### src/rtl/vga_pkg.sv
// Shared VGA definitions: active-area geometry, the 12-bit colour type, debounce states and
// small arithmetic helpers used by the renderer and the timing stage.
package vga_pkg;

    localparam int H_ACTIVE = 1440;
    localparam int V_ACTIVE = 900;
    localparam int X_W      = 11;
    localparam int Y_W      = 10;

    typedef struct packed {
        logic [3:0] b;
        logic [3:0] g;
        logic [3:0] r;
    } rgb12_t;

    // Bit 1 of the encoding is the accepted button level.
    typedef enum logic [1:0] {
        DEB_IDLE0 = 2'b00,
        DEB_WAIT1 = 2'b01,
        DEB_IDLE1 = 2'b10,
        DEB_WAIT0 = 2'b11
    } deb_state_e;

    function automatic logic signed [12:0] clamp(input logic signed [12:0] v,
                                                 input logic signed [12:0] lo,
                                                 input logic signed [12:0] hi);
        if (v < lo) begin
            return lo;
        end else if (v > hi) begin
            return hi;
        end else begin
            return v;
        end
    endfunction

    // Signed step for one axis; opposite buttons held together cancel.
    function automatic logic signed [12:0] axis_step(input logic neg,
                                                     input logic pos,
                                                     input logic signed [12:0] step);
        if (pos && !neg) begin
            return step;
        end else if (neg && !pos) begin
            return -step;
        end else begin
            return 13'sd0;
        end
    endfunction

endpackage

### src/rtl/rect_renderer_if.sv
// Pixel bus between the VGA timing stage (master) and the rectangle renderer (slave).
interface rect_renderer_if;
    import vga_pkg::*;

    logic [X_W-1:0] pix_x;
    logic [Y_W-1:0] pix_y;
    logic           pix_valid;
    logic           frame_tick;
    rgb12_t         fg_colour;
    rgb12_t         rgb;
    logic           rgb_valid;

    modport master (
        output pix_x, pix_y, pix_valid, frame_tick, fg_colour,
        input  rgb, rgb_valid
    );

    modport slave (
        input  pix_x, pix_y, pix_valid, frame_tick, fg_colour,
        output rgb, rgb_valid
    );

endinterface

### src/rtl/rect_renderer_btn_debounce.sv
// btn_debounce: 2-flop synchroniser followed by a four-state debounce FSM; the accepted level
// changes only after the synchronised input has been stable for DEB_CYCLES clocks.
module btn_debounce
    import vga_pkg::*;
#(
    parameter int DEB_CYCLES = 1_000_000
) (
    input  logic clk,
    input  logic rst_n,
    input  logic btn_i,
    output logic level_o
);

    localparam int CNT_W = (DEB_CYCLES > 1) ? $clog2(DEB_CYCLES) : 1;
    localparam logic [CNT_W-1:0] CNT_LAST = CNT_W'(DEB_CYCLES - 1);

    logic [1:0]       sync_q;
    deb_state_e       state_q;
    deb_state_e       state_d;
    logic [CNT_W-1:0] cnt_q;
    logic [CNT_W-1:0] cnt_d;

    // Synchroniser, state and counter registers
    always_ff @(posedge clk or negedge rst_n) begin
        if (!rst_n) begin
            sync_q  <= 2'b00;
            state_q <= DEB_IDLE0;
            cnt_q   <= '0;
        end else begin
            sync_q  <= {sync_q[0], btn_i};
            state_q <= state_d;
            cnt_q   <= cnt_d;
        end
    end

    // Debounce next-state and counter logic
    always_comb begin
        state_d = state_q;
        cnt_d   = '0;
        case (state_q)
            DEB_IDLE0: begin
                if (sync_q[1]) begin
                    state_d = DEB_WAIT1;
                end else begin
                    state_d = DEB_IDLE0;
                end
            end
            DEB_WAIT1: begin
                if (!sync_q[1]) begin
                    state_d = DEB_IDLE0;
                end else if (cnt_q == CNT_LAST) begin
                    state_d = DEB_IDLE1;
                end else begin
                    cnt_d = cnt_q + {{(CNT_W-1){1'b0}}, 1'b1};
                end
            end
            DEB_IDLE1: begin
                if (!sync_q[1]) begin
                    state_d = DEB_WAIT0;
                end else begin
                    state_d = DEB_IDLE1;
                end
            end
            DEB_WAIT0: begin
                if (sync_q[1]) begin
                    state_d = DEB_IDLE1;
                end else if (cnt_q == CNT_LAST) begin
                    state_d = DEB_IDLE0;
                end else begin
                    cnt_d = cnt_q + {{(CNT_W-1){1'b0}}, 1'b1};
                end
            end
            default: begin
                state_d = DEB_IDLE0;
            end
        endcase
    end

    assign level_o = state_q[1];

endmodule

### src/rtl/rect_renderer.sv
// rect_renderer: movable rectangle over a fixed background, 1-clk colour pipeline, position
// updated once per frame. Define RECT_AUTO_BOUNCE_EN to add the auto_en bouncing mode.
module rect_renderer
    import vga_pkg::*;
#(
    parameter int     RECT_W     = 64,
    parameter int     RECT_H     = 48,
    parameter int     STEP       = 4,
    parameter rgb12_t BG_COLOUR  = 12'h000,
    parameter int     DEB_CYCLES = 1_000_000
) (
    input  logic           clk,
    input  logic           rst_n,
    rect_renderer_if.slave bus,
    input  logic           btn_up,
    input  logic           btn_down,
    input  logic           btn_left,
    input  logic           btn_right
`ifdef RECT_AUTO_BOUNCE_EN
    ,
    input  logic           auto_en
`endif
);

    localparam logic signed [12:0] STEP_S  = 13'(STEP);
    localparam logic signed [12:0] X_MAX_S = 13'(H_ACTIVE - RECT_W);
    localparam logic signed [12:0] Y_MAX_S = 13'(V_ACTIVE - RECT_H);
    localparam logic [11:0]        X_RST   = 12'((H_ACTIVE - RECT_W) / 2);
    localparam logic [10:0]        Y_RST   = 11'((V_ACTIVE - RECT_H) / 2);

    logic up_s;
    logic down_s;
    logic left_s;
    logic right_s;

    btn_debounce #(.DEB_CYCLES(DEB_CYCLES)) u_deb_up    (.clk(clk), .rst_n(rst_n), .btn_i(btn_up),    .level_o(up_s));
    btn_debounce #(.DEB_CYCLES(DEB_CYCLES)) u_deb_down  (.clk(clk), .rst_n(rst_n), .btn_i(btn_down),  .level_o(down_s));
    btn_debounce #(.DEB_CYCLES(DEB_CYCLES)) u_deb_left  (.clk(clk), .rst_n(rst_n), .btn_i(btn_left),  .level_o(left_s));
    btn_debounce #(.DEB_CYCLES(DEB_CYCLES)) u_deb_right (.clk(clk), .rst_n(rst_n), .btn_i(btn_right), .level_o(right_s));

    logic [11:0]        rect_x_q;
    logic [11:0]        rect_x_d;
    logic [10:0]        rect_y_q;
    logic [10:0]        rect_y_d;
    logic signed [12:0] step_x_s;
    logic signed [12:0] step_y_s;
    logic signed [12:0] cand_x_s;
    logic signed [12:0] cand_y_s;
    rgb12_t             rgb_q;
    rgb12_t             rgb_d;
    logic               rgb_valid_q;
    logic               inside_s;

`ifdef RECT_AUTO_BOUNCE_EN
    logic dir_x_q;   // 1 = moving towards smaller x
    logic dir_x_d;
    logic dir_y_q;
    logic dir_y_d;

    // Bounce direction registers, reset to +1 on both axes
    always_ff @(posedge clk or negedge rst_n) begin
        if (!rst_n) begin
            dir_x_q <= 1'b0;
            dir_y_q <= 1'b0;
        end else begin
            dir_x_q <= dir_x_d;
            dir_y_q <= dir_y_d;
        end
    end
`endif

    // Per-frame step, candidate position and (in bounce mode) edge-hit direction flips
    always_comb begin
        step_x_s = axis_step(left_s, right_s, STEP_S);
        step_y_s = axis_step(up_s, down_s, STEP_S);
`ifdef RECT_AUTO_BOUNCE_EN
        dir_x_d = dir_x_q;
        dir_y_d = dir_y_q;
        if (auto_en) begin
            step_x_s = dir_x_q ? -STEP_S : STEP_S;
            step_y_s = dir_y_q ? -STEP_S : STEP_S;
        end else begin
            step_x_s = axis_step(left_s, right_s, STEP_S);
            step_y_s = axis_step(up_s, down_s, STEP_S);
        end
`endif
        cand_x_s = $signed({1'b0, rect_x_q}) + step_x_s;
        cand_y_s = $signed({2'b00, rect_y_q}) + step_y_s;
`ifdef RECT_AUTO_BOUNCE_EN
        // Touching an edge counts as a hit, so the rectangle never sits past it.
        if (bus.frame_tick && auto_en) begin
            if (cand_x_s <= 13'sd0) begin
                dir_x_d = 1'b0;
            end else if (cand_x_s >= X_MAX_S) begin
                dir_x_d = 1'b1;
            end else begin
                dir_x_d = dir_x_q;
            end
            if (cand_y_s <= 13'sd0) begin
                dir_y_d = 1'b0;
            end else if (cand_y_s >= Y_MAX_S) begin
                dir_y_d = 1'b1;
            end else begin
                dir_y_d = dir_y_q;
            end
        end else begin
            dir_x_d = dir_x_q;
            dir_y_d = dir_y_q;
        end
`endif
        if (bus.frame_tick) begin
            rect_x_d = 12'(clamp(cand_x_s, 13'sd0, X_MAX_S));
            rect_y_d = 11'(clamp(cand_y_s, 13'sd0, Y_MAX_S));
        end else begin
            rect_x_d = rect_x_q;
            rect_y_d = rect_y_q;
        end
    end

    // Position registers, centred at reset
    always_ff @(posedge clk or negedge rst_n) begin
        if (!rst_n) begin
            rect_x_q <= X_RST;
            rect_y_q <= Y_RST;
        end else begin
            rect_x_q <= rect_x_d;
            rect_y_q <= rect_y_d;
        end
    end

    // Colour selection for the current pixel
    always_comb begin
        inside_s = ({1'b0, bus.pix_x} >= rect_x_q) &&
                   ({1'b0, bus.pix_x} < (rect_x_q + 12'(RECT_W))) &&
                   ({1'b0, bus.pix_y} >= rect_y_q) &&
                   ({1'b0, bus.pix_y} < (rect_y_q + 11'(RECT_H)));
        if (!bus.pix_valid) begin
            rgb_d = 12'h000;
        end else if (inside_s) begin
            rgb_d = bus.fg_colour;
        end else begin
            rgb_d = BG_COLOUR;
        end
    end

    // One-stage colour pipeline
    always_ff @(posedge clk or negedge rst_n) begin
        if (!rst_n) begin
            rgb_q       <= 12'h000;
            rgb_valid_q <= 1'b0;
        end else begin
            rgb_q       <= rgb_d;
            rgb_valid_q <= bus.pix_valid;
        end
    end

    assign bus.rgb       = rgb_q;
    assign bus.rgb_valid = rgb_valid_q;

endmodule

### src/flat_wrapper.sv
// flat-port wrapper written by rule: the top's interface ports become plain ports
module rect_renderer_flat import vga_pkg::*;
#(
    parameter int     RECT_W     = 64,
    parameter int     RECT_H     = 48,
    parameter int     STEP       = 4,
    parameter rgb12_t BG_COLOUR  = 12'h000,
    parameter int     DEB_CYCLES = 1_000_000
)
  (clk, rst_n, btn_up, btn_down, btn_left, btn_right, bus_pix_x, bus_pix_y, bus_pix_valid, bus_frame_tick, bus_fg_colour, bus_rgb, bus_rgb_valid);
  rect_renderer_if bus_i ();
  input  logic clk;
  input  logic rst_n;
  input  logic btn_up;
  input  logic btn_down;
  input  logic btn_left;
  input  logic btn_right;
  input wire logic [$bits(bus_i.pix_x)-1:0] bus_pix_x;
  input wire logic [$bits(bus_i.pix_y)-1:0] bus_pix_y;
  input wire logic [$bits(bus_i.pix_valid)-1:0] bus_pix_valid;
  input wire logic [$bits(bus_i.frame_tick)-1:0] bus_frame_tick;
  input wire logic [$bits(bus_i.fg_colour)-1:0] bus_fg_colour;
  output wire logic [$bits(bus_i.rgb)-1:0] bus_rgb;
  output wire logic [$bits(bus_i.rgb_valid)-1:0] bus_rgb_valid;
  assign bus_i.pix_x = bus_pix_x;
  assign bus_i.pix_y = bus_pix_y;
  assign bus_i.pix_valid = bus_pix_valid;
  assign bus_i.frame_tick = bus_frame_tick;
  assign bus_i.fg_colour = bus_fg_colour;
  assign bus_rgb = bus_i.rgb;
  assign bus_rgb_valid = bus_i.rgb_valid;
  rect_renderer #(.RECT_W(RECT_W), .RECT_H(RECT_H), .STEP(STEP), .BG_COLOUR(BG_COLOUR), .DEB_CYCLES(DEB_CYCLES)) u_core (.clk(clk), .rst_n(rst_n), .bus(bus_i), .btn_up(btn_up), .btn_down(btn_down), .btn_left(btn_left), .btn_right(btn_right));
endmodule
### config.mk
export PLATFORM = ihp-sg13g2
export DESIGN_NAME = rect_renderer_flat
export DESIGN_NICKNAME = d
export VERILOG_FILES = /design/src/rtl/vga_pkg.sv /design/src/rtl/rect_renderer_if.sv /design/src/rtl/rect_renderer_btn_debounce.sv /design/src/rtl/rect_renderer.sv /design/src/flat_wrapper.sv
export SDC_FILE = /design/constraint.sdc
export NUM_CORES = 1
export LEC_CHECK = 0
export BUFFER_PORTS_ARGS = -buffer_cell sg13g2_buf_2
export CORE_MARGIN = 20
export CORE_UTILIZATION = 47
export CTS_CLUSTER_DIAMETER = 30
export DETAILED_ROUTE_END_ITERATION = 8
export GPL_TIMING_DRIVEN = 0
export PLACE_DENSITY = 0.69
export REMOVE_ABC_BUFFERS = 1
export SLEW_MARGIN = 0
export SYNTH_ARGS = -nofsm -noshare
export SYNTH_HDL_FRONTEND = slang
export SYNTH_SLANG_ARGS = --single-unit
### constraint.sdc
create_clock -name clk -period 3.9 [get_ports clk]
set_clock_uncertainty 0.2 [all_clocks]
set_input_delay 0.39 -clock clk [delete_from_list [all_inputs] [get_ports clk]]
set_output_delay 0.39 -clock clk [all_outputs]
set_load 0.01 [all_outputs]
**Yosys cells after proc, flatten, opt, wreduce, memory -nomap -nowiden**

Cells that the tools add are included.

- $add $sub $neg: 8
- $lt $le $gt $ge: 8
- Equality and inequality tests: 24
- Muxes and demuxes: 54
- Reduce and logical (&&, ||, !) cells: 19

Operator list:

| operator | count |
|---|---|
| 20-bit two-way mux | 12 |
| 20-bit case mux with 2 select lines | 4 |
| 20-bit by 1-bit adder with 20-bit output, second input constant | 4 |
| 20-bit equality test, second input constant | 4 |
| 13-bit two-way mux | 4 |
| 12-bit two-way mux | 4 |
| 2-bit two-way mux | 16 |
| 2-bit case mux with 4 select lines | 4 |
| 13-bit by 1-bit less-than comparator with 1-bit output, second input constant | 2 |
| 3-bit inequality test, second input constant | 8 |
| 11-bit two-way mux | 2 |
| 2-bit equality test, second input constant | 8 |
| 12-bit by 13-bit adder with 13-bit output | 1 |
| 13-bit adder | 1 |
| 13-bit by 11-bit > comparator with 1-bit output, second input constant | 1 |
| 13-bit by 12-bit > comparator with 1-bit output, second input constant | 1 |
| 12-bit by 7-bit adder with 12-bit output, second input constant | 1 |
| 11-bit by 12-bit >= comparator with 1-bit output | 1 |
| 11-bit by 12-bit less-than comparator with 1-bit output | 1 |
| 11-bit by 6-bit adder with 11-bit output, second input constant | 1 |
| 10-bit by 11-bit >= comparator with 1-bit output | 1 |
| 10-bit by 11-bit less-than comparator with 1-bit output | 1 |
| 2-bit by 1-bit equality test with 1-bit output, second input constant | 4 |
| 2-bit zero test | 4 |
| 4 further kinds | 23 |

- Bits in registers: 132
- Bits of input ports: 41
- Output and inout bits: 13
- Word-level logic and storage cells: 131

**Depth between registers and ports, before layout**

Gate-level depths: netlist of the first run.

- Depth after elaboration: 8
- Mapped depth: 9
- Depth with buffers taken out: 7

**Hierarchy**

From an unflattened synthesis of the first run, not the netlist that was laid out.

- Cell total of the unflattened synthesis: 822
- Area total of the unflattened synthesis: 13241.0 um2

Modules (own cells, without submodules):

| module | times used | cells an instance | area each (um2) | sequential area each (um2) |
|---|---|---|---|---|
| btn_debounce | 4 | 115 | 2113.8 | 1175.7 |
| rect_renderer | 1 | 362 | 4785.9 | 1518.7 |

**Worst setup path before layout of the first run**

Ideal clock, no wire load.

- Path type: input to register
- Start point: input port bus_pix_y[7]
- End point: register u_core.rgb_q (netlist bit u_core.bus.rgb[10])
- Setup time: 0.118 ns
- Data arrival time: 1.354 ns
- Required time: 3.582 ns
- Path slack: 2.228 ns
- Stages on the path: 9
- Path buffers: 2
- Cell sequence: buf_1 -> nand3b_1 -> nand3_1 -> a21oi_1 -> a221oi_1 -> a22oi_1 -> nor3_1 -> buf_2 -> and3_1

RTL lines:

| what | line | RTL |
|---|---|---|
| from (decl) | flat_wrapper.sv:19 | `input wire logic [$bits(bus_i.pix_y)-1:0] bus_pix_y;` |
| to (signal assigned) | rect_renderer.sv:152 | `rgb_q <= rgb_d;` |
| to (decl) | rect_renderer.sv:49 | `rgb12_t rgb_q;` |

**Worst setup path in the final report of the first run**

- Start point: register u_core.u_deb_up.state_q[1]
- End point: register u_core.rect_y_q[7]

- Word-level cells in the longest chain between the ends: 7
- Elaborated cells on any way between the ends: 10
- Classes of those cells: 1 x add/sub; 2 x order compare; 4 x mux; 3 x reduce/logical

Ends and longest elaborated chain:

| what | line | RTL |
|---|---|---|
| from (decl) | rect_renderer_btn_debounce.sv:18 | `deb_state_e state_q;` |
| from (signal assigned) | rect_renderer_btn_debounce.sv:31 | `state_q <= state_d;` |
| 1-bit logical AND / 1-bit zero test (equally long branches) | vga_pkg.sv:42, vga_pkg.sv:40 |  |
| 13-bit two-way mux / 1-bit logical AND (equally long branches) | vga_pkg.sv:42, vga_pkg.sv:40 |  |
| 13-bit two-way mux * | vga_pkg.sv:40 | `if (pos && !neg) begin` |
| 12-bit by 13-bit adder with 13-bit output * | rect_renderer.sv:88 | `cand_y_s = $signed({2'b00, rect_y_q}) + step_y_s;` |
| 13-bit by 11-bit > comparator with 1-bit output | vga_pkg.sv:29 | `end else if (v > hi) begin` |
| 11-bit two-way mux | vga_pkg.sv:29 |  |
| 11-bit two-way mux * | vga_pkg.sv:27 | `if (v < lo) begin` |
| to (signal assigned) | rect_renderer.sv:127 | `rect_y_q <= rect_y_d;` |
| to (decl) | rect_renderer.sv:43 | `logic [10:0] rect_y_q;` |

Mark *: on every way between the ends. The rest lies on a longest branch, timed or not.
A chain may end at the register's enable or synchronous reset.

==> results of run 1 <==
## power by group through the flow
stage	Combinational [W]	Sequential [W]	Clock, W
final	0.000736	0.00199	0.00170
after floorplan	0.000466	0.00201	0
after CTS	0.000731	0.00199	0.00172
after global placement	0.000587	0.00205	0
after detailed placement	0.000714	0.00200	0
after global routing	0.000819	0.00200	0.00178
## metrics by stage
step           std cells  instance area [µm²]  hold slack [ns]  util (%)  total power [W]
2_1_floorplan        720                12000          -0.0164         -          0.00248
3_3_place_gp         770                12500          -0.0148      48.6          0.00264
3_5_place_dp         824                12900          -0.0158      50.1          0.00271
4_1_cts              893                14700          0.00428      57.2          0.00443
5_1_grt              893                14700           0.0121      57.2          0.00460
6_report             893                14700          0.00400      57.2          0.00442
## layer usage
metal   vias up  GRT usage, %  routed length [µm]
Metal1     2921             -                   -
Metal2     2569          18.9               12200
Metal3      182          10.0                8360
Metal4        2         0.204                 781
Metal5        -             0                  14
## path summary, 6_finish.rpt
| check | start | endpoint | slack, ns | depth (start not counted) |
|---|---|---|---|---|
| setup / recovery | u_core.u_deb_up.state_q[1] | u_core.rect_y_q[7] | 1.76 | 9 |
| hold / removal | u_core.u_deb_right.sync_q[0] | u_core.u_deb_right.sync_q[1] | 0.004 | 0 |
| setup reg to reg | u_core.u_deb_up.state_q[1] | u_core.rect_y_q[7] | 1.76 | 9 |
| hold reg to reg | u_core.u_deb_right.sync_q[0] | u_core.u_deb_right.sync_q[1] | 0.004 | 0 |
| max in group asynchronous | rst_n | u_core.rect_x_q[7] | 2.64 | 5 |
| min in group asynchronous | rst_n | u_core.u_deb_down.cnt_q[19] | 0.16 | 2 |
## final cells by class
cell class / count / area, µm²
clock inverter: 1 / 5.44
multi-input combinational: 555 / 5590
fill: 1335 / 11000
inverter: 38 / 207
sequential: 127 / 6220
timing repair buffer: 123 / 1160
clock buffer: 49 / 1500
## critical path, cell delays in order (launching register included)
cell and delay (ns):
sg13g2_dfrbpq_1 0.17, sg13g2_buf_1 0.15, sg13g2_buf_1 0.19, sg13g2_nor2b_1 0.23, sg13g2_nand3_1 0.24, sg13g2_nor3_1 0.26, sg13g2_nand3_1 0.27, sg13g2_nand2_1 0.16
sg13g2_nor3_1 0.07, sg13g2_a21oi_1 0.07
## state kept, by name, summed over array words and instances (netlist names)
name and cells:
u_core.u_deb_left.cnt_q 20, u_core.u_deb_down.sync_q 2, u_core.u_deb_left.state_q 2, u_core.rect_x_q 9, u_core.u_deb_down.cnt_q 20, u_core.u_deb_right.state_q 2, u_core.u_deb_right.cnt_q 20, u_core.bus.rgb_valid 1
u_core.u_deb_up.sync_q 2, u_core.bus.rgb 12, u_core.u_deb_up.state_q 2, u_core.u_deb_right.sync_q 2, u_core.u_deb_up.cnt_q 20, u_core.u_deb_down.state_q 2, u_core.u_deb_left.sync_q 2, u_core.rect_y_q 9
## synth_stat cells
cell type          n
sg13g2_a221oi_1    7
sg13g2_or2_1       8
sg13g2_dfrbpq_1  127
sg13g2_nor2b_1    18
sg13g2_o21ai_1    39
sg13g2_a21o_1     17
sg13g2_nand2_1    67
sg13g2_inv_1      38
sg13g2_and2_1     13
sg13g2_xor2_1     36
sg13g2_nor2b_2     1
sg13g2_a22oi_1    12
sg13g2_and4_1      9
sg13g2_nand3_1    30
sg13g2_nor3_1     18
sg13g2_and3_1     17
sg13g2_nand4_1    21
sg13g2_buf_1      26
sg13g2_mux2_1      7
sg13g2_a21oi_1    25
sg13g2_nand2b_1   24
sg13g2_xnor2_1    46
sg13g2_nor4_2      1
sg13g2_or3_1       3
sg13g2_buf_4       3
sg13g2_nand3b_1    3
sg13g2_nor2_1    113
sg13g2_nor2_2      1
sg13g2_nor3_2      5
sg13g2_nor4_1     14
sg13g2_buf_2      15
## cell usage in the layout, fill, tap and decap left out, drive strengths merged, types with 8 or more instances in the layout
| cell type | n |
|---|---|
| buf | 153 |
| dfrbpq | 127 |
| nor2 | 114 |
| nand2 | 67 |
| xnor2 | 46 |
| o21ai | 39 |
| inv | 39 |
| xor2 | 36 |
| nand3 | 30 |
| a21oi | 25 |
| nand2b | 24 |
| nor3 | 23 |
| nand4 | 21 |
| dlygate4sd3 | 19 |
| nor2b | 19 |
| a21o | 17 |
| and3 | 17 |
| nor4 | 15 |
| and2 | 13 |
| a22oi | 12 |
| and4 | 9 |
| or2 | 8 |
## logic make-up after synthesis
family,after synthesis,synth area share [%]
buffers and inverters,82,4.64
XOR/XNOR,82,9.61
AO/OA/AOI/OAI,100,8.30
flip-flops,127,50.2
AND/OR/NAND/NOR,366,26.2
multiplexers,7,1.03
==> results.yml, run 1 <==
logic_synthesis:
  seq_cells_post_synth: 127
  synth_area_per_cell_um2: 16.2
  yosys_warnings: 1
  synth-seq-area-share_pct: 50.2
  post_synth_main_area_contributors: "sg13g2_dfrbpq_1, sg13g2_nor2_1, sg13g2_xnor2_1"
  postSynthCellCount: 764
  synth_top_area_share_pct: 50.2
  synth_top_area_cell: "sg13g2_dfrbpq_1"
  ys_types: 31
  synthesis.area_um2: 12400
global_routing:
  grt_antenna_before_repair: 0
  grt_pass1_wl_um: 34500
  global_route.overflow_total: 0
  total_global_routing_track_utilization_pct: 7.02
  first_global_vias: 5584
  grt_start_max_net_pins: 17
worst_setup_path:
  worst-setup-path-type: "reg -> reg"
  cp-start-kind: "register"
  worst_setup_path_end_kind: "register"
  crit_path_arrival_time_ns: 2.18
  cp_max_fo: 8
  critical_path_required_ns: 3.94
clocking:
  htreeDepth: 5
  numCtsBuffers: 49
  cts.reportedPaths.clkPinSlew_ns: 0.03
  cts_repair_resize_count: 0
  cts_max_path_buffers: 3
  clock-sinks: 127
  clk-insertion-delay-late_ns: 0.37
  post_cts_setup_bufs: 0
  tritoncts: "built"
  cts.root.buffer_cell: "sg13g2_buf_8"
  cts_hold_buf: 19
sta:
  report.final.setup_viol: 0
  final-max-slew-violation-count: 0
  final.setup.tns_ns: 0
  setup_ws_post_layout_ns: 1.76
  layout_min_cycle_time_ns: 2.14
  finalHoldViolations: 0
  tightest_slew_ns: 0.374
  rsz_0062_raised_after_global_routing: "false"
  timing.slew.headroom_pct: 85.1
  min_period_over_period_pct: 54.9
  fmaxAchievable_mhz: 467
  fanout_violations: 1
final_layout:
  nNetsFinal: 935
  drive_above_1_share_pct: 12.0
  antenna_cells_inserted: 0
  area_growth_syn_to_layout_pct: 18.5
pwr:
  switching_pwr_w: 0.000997
  switching_share_pct: 22.5
  power_density_nw_per_um2: 301
  static_leak_nw: 787
  seq_power_share_pct: 45.0
  share_clk_of_total_power_pct: 38.4
  peakVddDrop_mv: 3.67
  power.internal_w: 0.00343
  pwr-share-comb_pct: 16.6
place:
  place.gp.congestion: 0.510
  post_detail_place_hpwl_um: 15300
  port_buffers: 50
  dp_worst_setup_slack_ns: 1.82
detailed_routing:
  routed_wl_um: 21300
  vias_per_cell: 6.35
  route.antenna.remaining_nets: 0
  routedWlPerCell_um: 23.9
  drc_errors: 0
  drtIter0Drc: 413
  routed-via-count: 5674
  first_pass_iters: 5
flow_run:
  maxCapViolCount: 0
die:
  tap_cells: 0
  die_w_um: 202
  start_util_pct: 48.2
  floorplan.die_area_um2: 40900
  num_rows: 42
  coreArea_um2: 25700
  floorplan.io_pins: 54
  die_height_um: 202
status:
  run_status: "finished, violations left"
  violations: "fanout limit"
min_path:
  min_path_type: "reg -> reg"
No activity file was read; power rests on OpenSTA's default activity.
==> run 2: changes to the inputs <==
--- a/config.mk
+++ b/config.mk
@@ -5,6 +5,7 @@
 export SDC_FILE = /design/constraint.sdc
 export NUM_CORES = 1
 export LEC_CHECK = 0
+export ABC_AREA = 1
 export BUFFER_PORTS_ARGS = -buffer_cell sg13g2_buf_2
 export CORE_MARGIN = 20
 export CORE_UTILIZATION = 47
==> constraint.sdc (replaced) <==
create_clock -name clk -period 2.2 [get_ports clk]
set_clock_uncertainty 0.2 [all_clocks]
set_input_delay 0.22 -clock clk [delete_from_list [all_inputs] [get_ports clk]]
set_output_delay 0.22 -clock clk [all_outputs]
set_load 0.01 [all_outputs]
==> results.yml, run 2 <==
global_routing:
  grt_pass1_wl_um: 33200
  global_route.overflow_total: 0
  grt_antenna_before_repair: 0
  total_global_routing_track_utilization_pct: 7.10
  first_global_vias: 5578
  grt_start_max_net_pins: 17
logic_synthesis:
  synth_top_area_cell: "sg13g2_dfrbpq_1"
  seq_cells_post_synth: 127
  post_synth_main_area_contributors: "sg13g2_dfrbpq_1, sg13g2_nor2_1, sg13g2_nor3_1"
  synthesis.area_um2: 12100
  postSynthCellCount: 834
  post-synth-top-count-cell: "sg13g2_nor2_1"
  synth_top_area_share_pct: 51.2
  synth_area_per_cell_um2: 14.6
  yosys_warnings: 1
  ys.flop_type: "sg13g2_dfrbpq_1"
  ys_types: 29
  synth-seq-area-share_pct: 51.2
  yosys-top-cells-count: "sg13g2_nor2_1, sg13g2_inv_1, sg13g2_dfrbpq_1"
sta:
  finalHoldViolations: 0
  report.final.setup_viol: 0
  fmaxAchievable_mhz: 464
  layout_min_cycle_time_ns: 2.16
  setup_ws_post_layout_ns: 0.0437
  timing.slew.headroom_pct: 90.3
  fanout_violations: 1
  min_period_over_period_pct: 98.0
  tightest_slew_ns: 0.244
  final-max-slew-violation-count: 0
detailed_routing:
  vias_per_cell: 5.60
  routed_wl_um: 21300
  drtIter0Drc: 210
  routedWlPerCell_um: 21.0
  drc_errors: 0
  route.antenna.remaining_nets: 0
  routed-via-count: 5670
  first_pass_iters: 4
clocking:
  cts.root.buffer_cell: "sg13g2_buf_8"
  clock-sinks: 127
  cts.reportedPaths.clkPinSlew_ns: 0.02
  clk-insertion-delay-late_ns: 0.36
  cts_max_path_buffers: 3
  htreeDepth: 5
  numCtsBuffers: 49
  tritoncts: "built"
die:
  floorplan.io_pins: 54
  start_util_pct: 48.9
  coreArea_um2: 24800
  floorplan.die_area_um2: 40300
  num_rows: 41
  die_w_um: 201
  tap_cells: 0
  die_height_um: 201
min_path:
  min_path_type: "reg -> reg"
  holdCritStartpoint: "u_core.u_deb_left.cnt_q[0]"
  min_delay_worst_endpoint: "u_core.u_deb_left.cnt_q[0]"
  timing.hold.worst_path_depth: 1
place:
  dp_worst_setup_slack_ns: -0.0868
  place.gp.congestion: 0.492
  port_buffers: 50
  post_detail_place_hpwl_um: 15000
pwr:
  static_leak_nw: 713
  power_density_nw_per_um2: 604
  peakVddDrop_mv: 8.23
worst_setup_path:
  cp_max_fo: 3
  worst_setup_path_end_kind: "register"
  cp_slowest_cell: "sg13g2_dfrbpq_1"
  critical_path_required_ns: 2.24
  worst-setup-path-type: "reg -> reg"
  slowest_delay_ns: 0.21
  r2r_slack_ns: 0.04
  crit_path_arrival_time_ns: 2.20
  cp-start-kind: "register"
  critical_path.reg2reg.endpoint: "u_core.u_deb_right.cnt_q[7]"
  timing.rr.start: "u_core.u_deb_right.cnt_q[0]"
  rr_worst_depth: 22
  critical_path.most_common_cell: "sg13g2_buf_1"
  critical_path.cell_chain: "nand2_2, nor2b_2, nand2_2, nor2b_2, nand2_2, nor3_2, buf_1, buf_1, buf_1, buf_1, buf_1, buf_1, buf_1, buf_1, buf_1, buf_1, buf_1, buf_1, buf_1, buf_1, buf_1, nor3_1"
flow_run:
  maxCapViolCount: 0
final_layout:
  layout_common_cells: "sg13g2_nor2_1, sg13g2_inv_1, sg13g2_dfrbpq_1"
  nNetsFinal: 1055
  area_growth_syn_to_layout_pct: 22.9
  fin_util_pct: 60.1
  drive_above_1_share_pct: 17.9
  antenna_cells_inserted: 0
  layout_commonest_cell: "sg13g2_nor2_1"
status:
  run_status: "finished, violations left"
  violations: "fanout limit"
==> run 2: power by group <==
part / internal, W / switching (W)
registers: 0.00353 / 0.000160
logic: 0.000898 / 0.00140
clock network: 0.00215 / 0.000865
==> run 2: cells by family (layout without fill, tap and decap cells) <==
group / count (synthesis) / after routing / share of synthesized area [%]
AOI/OAI and AO/OA: 61 / 61 / 4.75
and+or+nand+nor: 454 / 454 / 32.4
muxes: 2 / 2 / 0.299
xor gates and xnor gates: 32 / 32 / 3.83
DFF: 127 / 127 / 51.2
buffers and inverters: 158 / 337 / 7.53
==> run 2: repair_timing <==
item,4_1_cts,5_1_grt
setup buffers,0,31
hold buffers,22,0
endpoints found under the hold margin,23,0
cloned,0,0
pin swaps,0,9
gates resized for setup,2,11
setup endpoints to repair,7,19
==> run 2: per-layer routing <==
layer,wire length [µm],share of wire [%],global-route usage (%),up-vias
Metal5,0,0,0,-
Metal3,8750,41,10.9,104
Metal4,634,3.0,0,0
Metal1,-,-,-,3095
Metal2,11900,56,18.3,2471
==> run 2: stage by stage <==
step | instances | area (µm²) | total power (W) | setup TNS, ns | hold slack (ns)
6_report | 1013 | 14900 | 0.00901 | 0 | 0.0805
5_1_grt | 1013 | 14900 | 0.00947 | -0.254 | 0.0978
4_1_cts | 982 | 14600 | 0.00895 | 0 | 0.0808
3_5_place_dp | 910 | 12800 | 0.00588 | -0.250 | -0.0137
3_3_place_gp | 869 | 12500 | 0.00578 | -6.42 | -0.0152
2_1_floorplan | 819 | 12000 | 0.00532 | 0 | -0.0164
==> run 2: worst max path at each step <==
stage	start	to	slack (ns)	depth (start not counted)
after floorplan	u_core.u_deb_down.state_q[1]	u_core.rect_y_q[4]	0.40	15
after global placement	bus_pix_x[2]	u_core.bus.rgb[8]	-0.11	12
after detailed placement	u_core.u_deb_left.state_q[1]	u_core.rect_x_q[9]	-0.09	18
after CTS	u_core.u_deb_left.state_q[1]	u_core.rect_x_q[4]	0.03	18
after global routing	u_core.u_deb_right.cnt_q[0]	u_core.u_deb_right.cnt_q[7]	-0.1	22
final	u_core.u_deb_right.cnt_q[0]	u_core.u_deb_right.cnt_q[7]	0.04	22
==> run 2: cell type report <==
cell class | instances | area (µm²)
clock inverter | 1 | 5.44
multi-input combinational | 549 | 5030
fill | 1311 | 9920
inverter | 143 | 793
clock buffer | 49 | 1500
sequential | 127 | 6220
timing repair buffer | 144 | 1370
==> run 2: worst max-delay path, delay by kind of cell, from the launching register on <==
kind | cells | cell delay (ns)
buffers and inverters | 15 | 1.08
DFF | 1 | 0.21
and+or+nand+nor | 7 | 0.53
==> run 3: changes to the inputs <==
--- a/config.mk
+++ b/config.mk
@@ -5,7 +5,6 @@
 export SDC_FILE = /design/constraint.sdc
 export NUM_CORES = 1
 export LEC_CHECK = 0
-export ABC_AREA = 1
 export BUFFER_PORTS_ARGS = -buffer_cell sg13g2_buf_2
 export CORE_MARGIN = 20
 export CORE_UTILIZATION = 47
@@ -14,7 +13,6 @@
 export GPL_TIMING_DRIVEN = 0
 export PLACE_DENSITY = 0.69
 export REMOVE_ABC_BUFFERS = 1
-export SLEW_MARGIN = 0
 export SYNTH_ARGS = -nofsm -noshare
 export SYNTH_HDL_FRONTEND = slang
 export SYNTH_SLANG_ARGS = --single-unit
==> results.yml, run 3 (synthesis gave the netlist of run 1 again) <==
status:
  run_status: "finished, violations left"
  violations: "fanout limit"
final_layout:
  drive_above_1_share_pct: 12.1
  seq_area_um2: 6220
  nNetsFinal: 937
  num-fill-cells: 1333
  area_growth_syn_to_layout_pct: 18.9
  antenna_cells_inserted: 0
  layout_common_cells: "sg13g2_dfrbpq_1, sg13g2_nor2_1, sg13g2_nand2_1"
  layout_commonest_cell: "sg13g2_dfrbpq_1"
  multi_input_gate_area_in_the_final_layout_um2: 5600
  final_cells: 895
  stdcell_area_um2: 14700
sta:
  tightest_slew_ns: 0.372
  layout_min_cycle_time_ns: 2.04
  setup_ws_post_layout_ns: 0.159
  tightest_hold_margin_ns: 0.00401
  timing.slew.headroom_pct: 85.2
  report.final.setup_viol: 0
  min_period_over_period_pct: 92.8
  rsz_0062_raised_after_global_routing: "false"
  final-max-slew-violation-count: 0
  fmaxAchievable_mhz: 490
  fanout_violations: 1
  finalHoldViolations: 0
detailed_routing:
  routed-via-count: 5697
  route.antenna.remaining_nets: 0
  drc_errors: 0
  routed_wl_um: 21300
  drtIter0Drc: 365
  vias_per_cell: 6.37
  routedWlPerCell_um: 23.8
  first_pass_iters: 5
die:
  coreArea_um2: 25700
  start_util_pct: 48.2
  tap_cells: 0
  die_w_um: 202
  floorplan.die_area_um2: 40900
  num_rows: 42
  die_height_um: 202
  floorplan.io_pins: 54
global_routing:
  grt_pass1_wl_um: 34600
  first_global_vias: 5580
  global_route.overflow_total: 0
  total_global_routing_track_utilization_pct: 7.02
  grt_antenna_before_repair: 0
  grt_start_max_net_pins: 17
clocking:
  cts.root.buffer_cell: "sg13g2_buf_8"
  clock-sinks: 127
  tritoncts: "built"
  cts_max_path_buffers: 3
  numCtsBuffers: 49
  clk-insertion-delay-late_ns: 0.37
  htreeDepth: 5
  cts.reportedPaths.clkPinSlew_ns: 0.03
worst_setup_path:
  critical_path_required_ns: 2.24
  crit_path_arrival_time_ns: 2.08
  worst-setup-path-type: "reg -> reg"
  cp-start-kind: "register"
  worst_setup_path_end_kind: "register"
  cp_max_fo: 8
place:
  post_detail_place_hpwl_um: 15300
  port_buffers: 50
  dp.cells: 824
  dp_worst_setup_slack_ns: 0.121
  post_dp_cell_area_um2: 12900
  place.gp.congestion: 0.510
pwr:
  peakVddDrop_mv: 6.51
  power_density_nw_per_um2: 533
  post-layout-total-power_w: 0.00785
  static_leak_nw: 785
min_path:
  min_path_type: "reg -> reg"
flow_run:
  maxCapViolCount: 0
## run 3: cell types whose count changed in the layout (fill, tap and decap cells not counted), moves of 15 or more
cell and delta:
sg13g2_nand2_2 -34, sg13g2_inv_1 -99, sg13g2_nand4_1 +17, sg13g2_nand3_1 +15, sg13g2_nand2b_1 +18, sg13g2_nor2_1 -43
sg13g2_and3_1 +17, sg13g2_nor2b_1 +15, sg13g2_a21o_1 +16, sg13g2_xor2_1 +23, sg13g2_nand2_1 -25, sg13g2_buf_1 -15
sg13g2_xnor2_1 +27, sg13g2_nor3_1 -78
## run 3: area by class of cell
type / count / area share (%)
inverters: 38 / 1.40
repair buffers: 125 / 8.07
multi-input cells: 555 / 38.0
flip-flops and latches: 127 / 42.3
clock buffers: 49 / 10.2
clock inverters: 1 / 0.0370
## run 3: routing by layer
layer   GRT usage [%]  up-vias  wire length [µm]
Metal1              -     2927                 -
Metal2           19.0     2585             12200
Metal3           9.98      183              8330
Metal4          0.193        2               824
Metal5              0        -                13
## run 3: where the power goes
| part | switching [W] | internal, W | total, W |
|---|---|---|---|
| combinational | 0.000776 | 0.000532 | 0.00131 |
| sequential | 0.000136 | 0.00339 | 0.00353 |
| clock | 0.000859 | 0.00215 | 0.00301 |
## run 3: critical path, stage by stage (launching register included)
cell	delay, ns
sg13g2_dfrbpq_1	0.17
sg13g2_buf_1	0.15
sg13g2_buf_1	0.19
sg13g2_nor2b_1	0.23
sg13g2_nand3_1	0.26
sg13g2_nor3_2	0.18
sg13g2_nand3_1	0.24
sg13g2_nand2_1	0.16
sg13g2_nor3_1	0.07
sg13g2_a21oi_1	0.07
## run 3: final timing paths
check	to	startpoint	slack (ns)	cells past startpoint
worst max-delay path	u_core.rect_y_q[7]	u_core.u_deb_up.state_q[1]	0.16	9
worst min-delay path	u_core.u_deb_right.sync_q[1]	u_core.u_deb_right.sync_q[0]	0.004	0
min in group asynchronous	u_core.u_deb_down.cnt_q[19]	rst_n	0.37	3
worst min register to register	u_core.u_deb_right.sync_q[1]	u_core.u_deb_right.sync_q[0]	0.004	0
worst max register to register	u_core.rect_y_q[7]	u_core.u_deb_up.state_q[1]	0.16	9
max in group asynchronous	u_core.rect_x_q[7]	rst_n	0.73	6
## run 3: stage by stage
stage                     util, %  setup TNS [ns]
after detailed placement     50.1               0
final                        57.3               0
after CTS                    57.3               0
after global routing         57.3               0
after global placement       48.6         -0.0247
after floorplan                 -               0
## run 3: repair_timing
item,CTS,global route
resized for setup,0,1
hold endpoints to repair,22,0
endpoints found under the setup margin,0,6
setup buffers,0,0
hold buffers,21,0
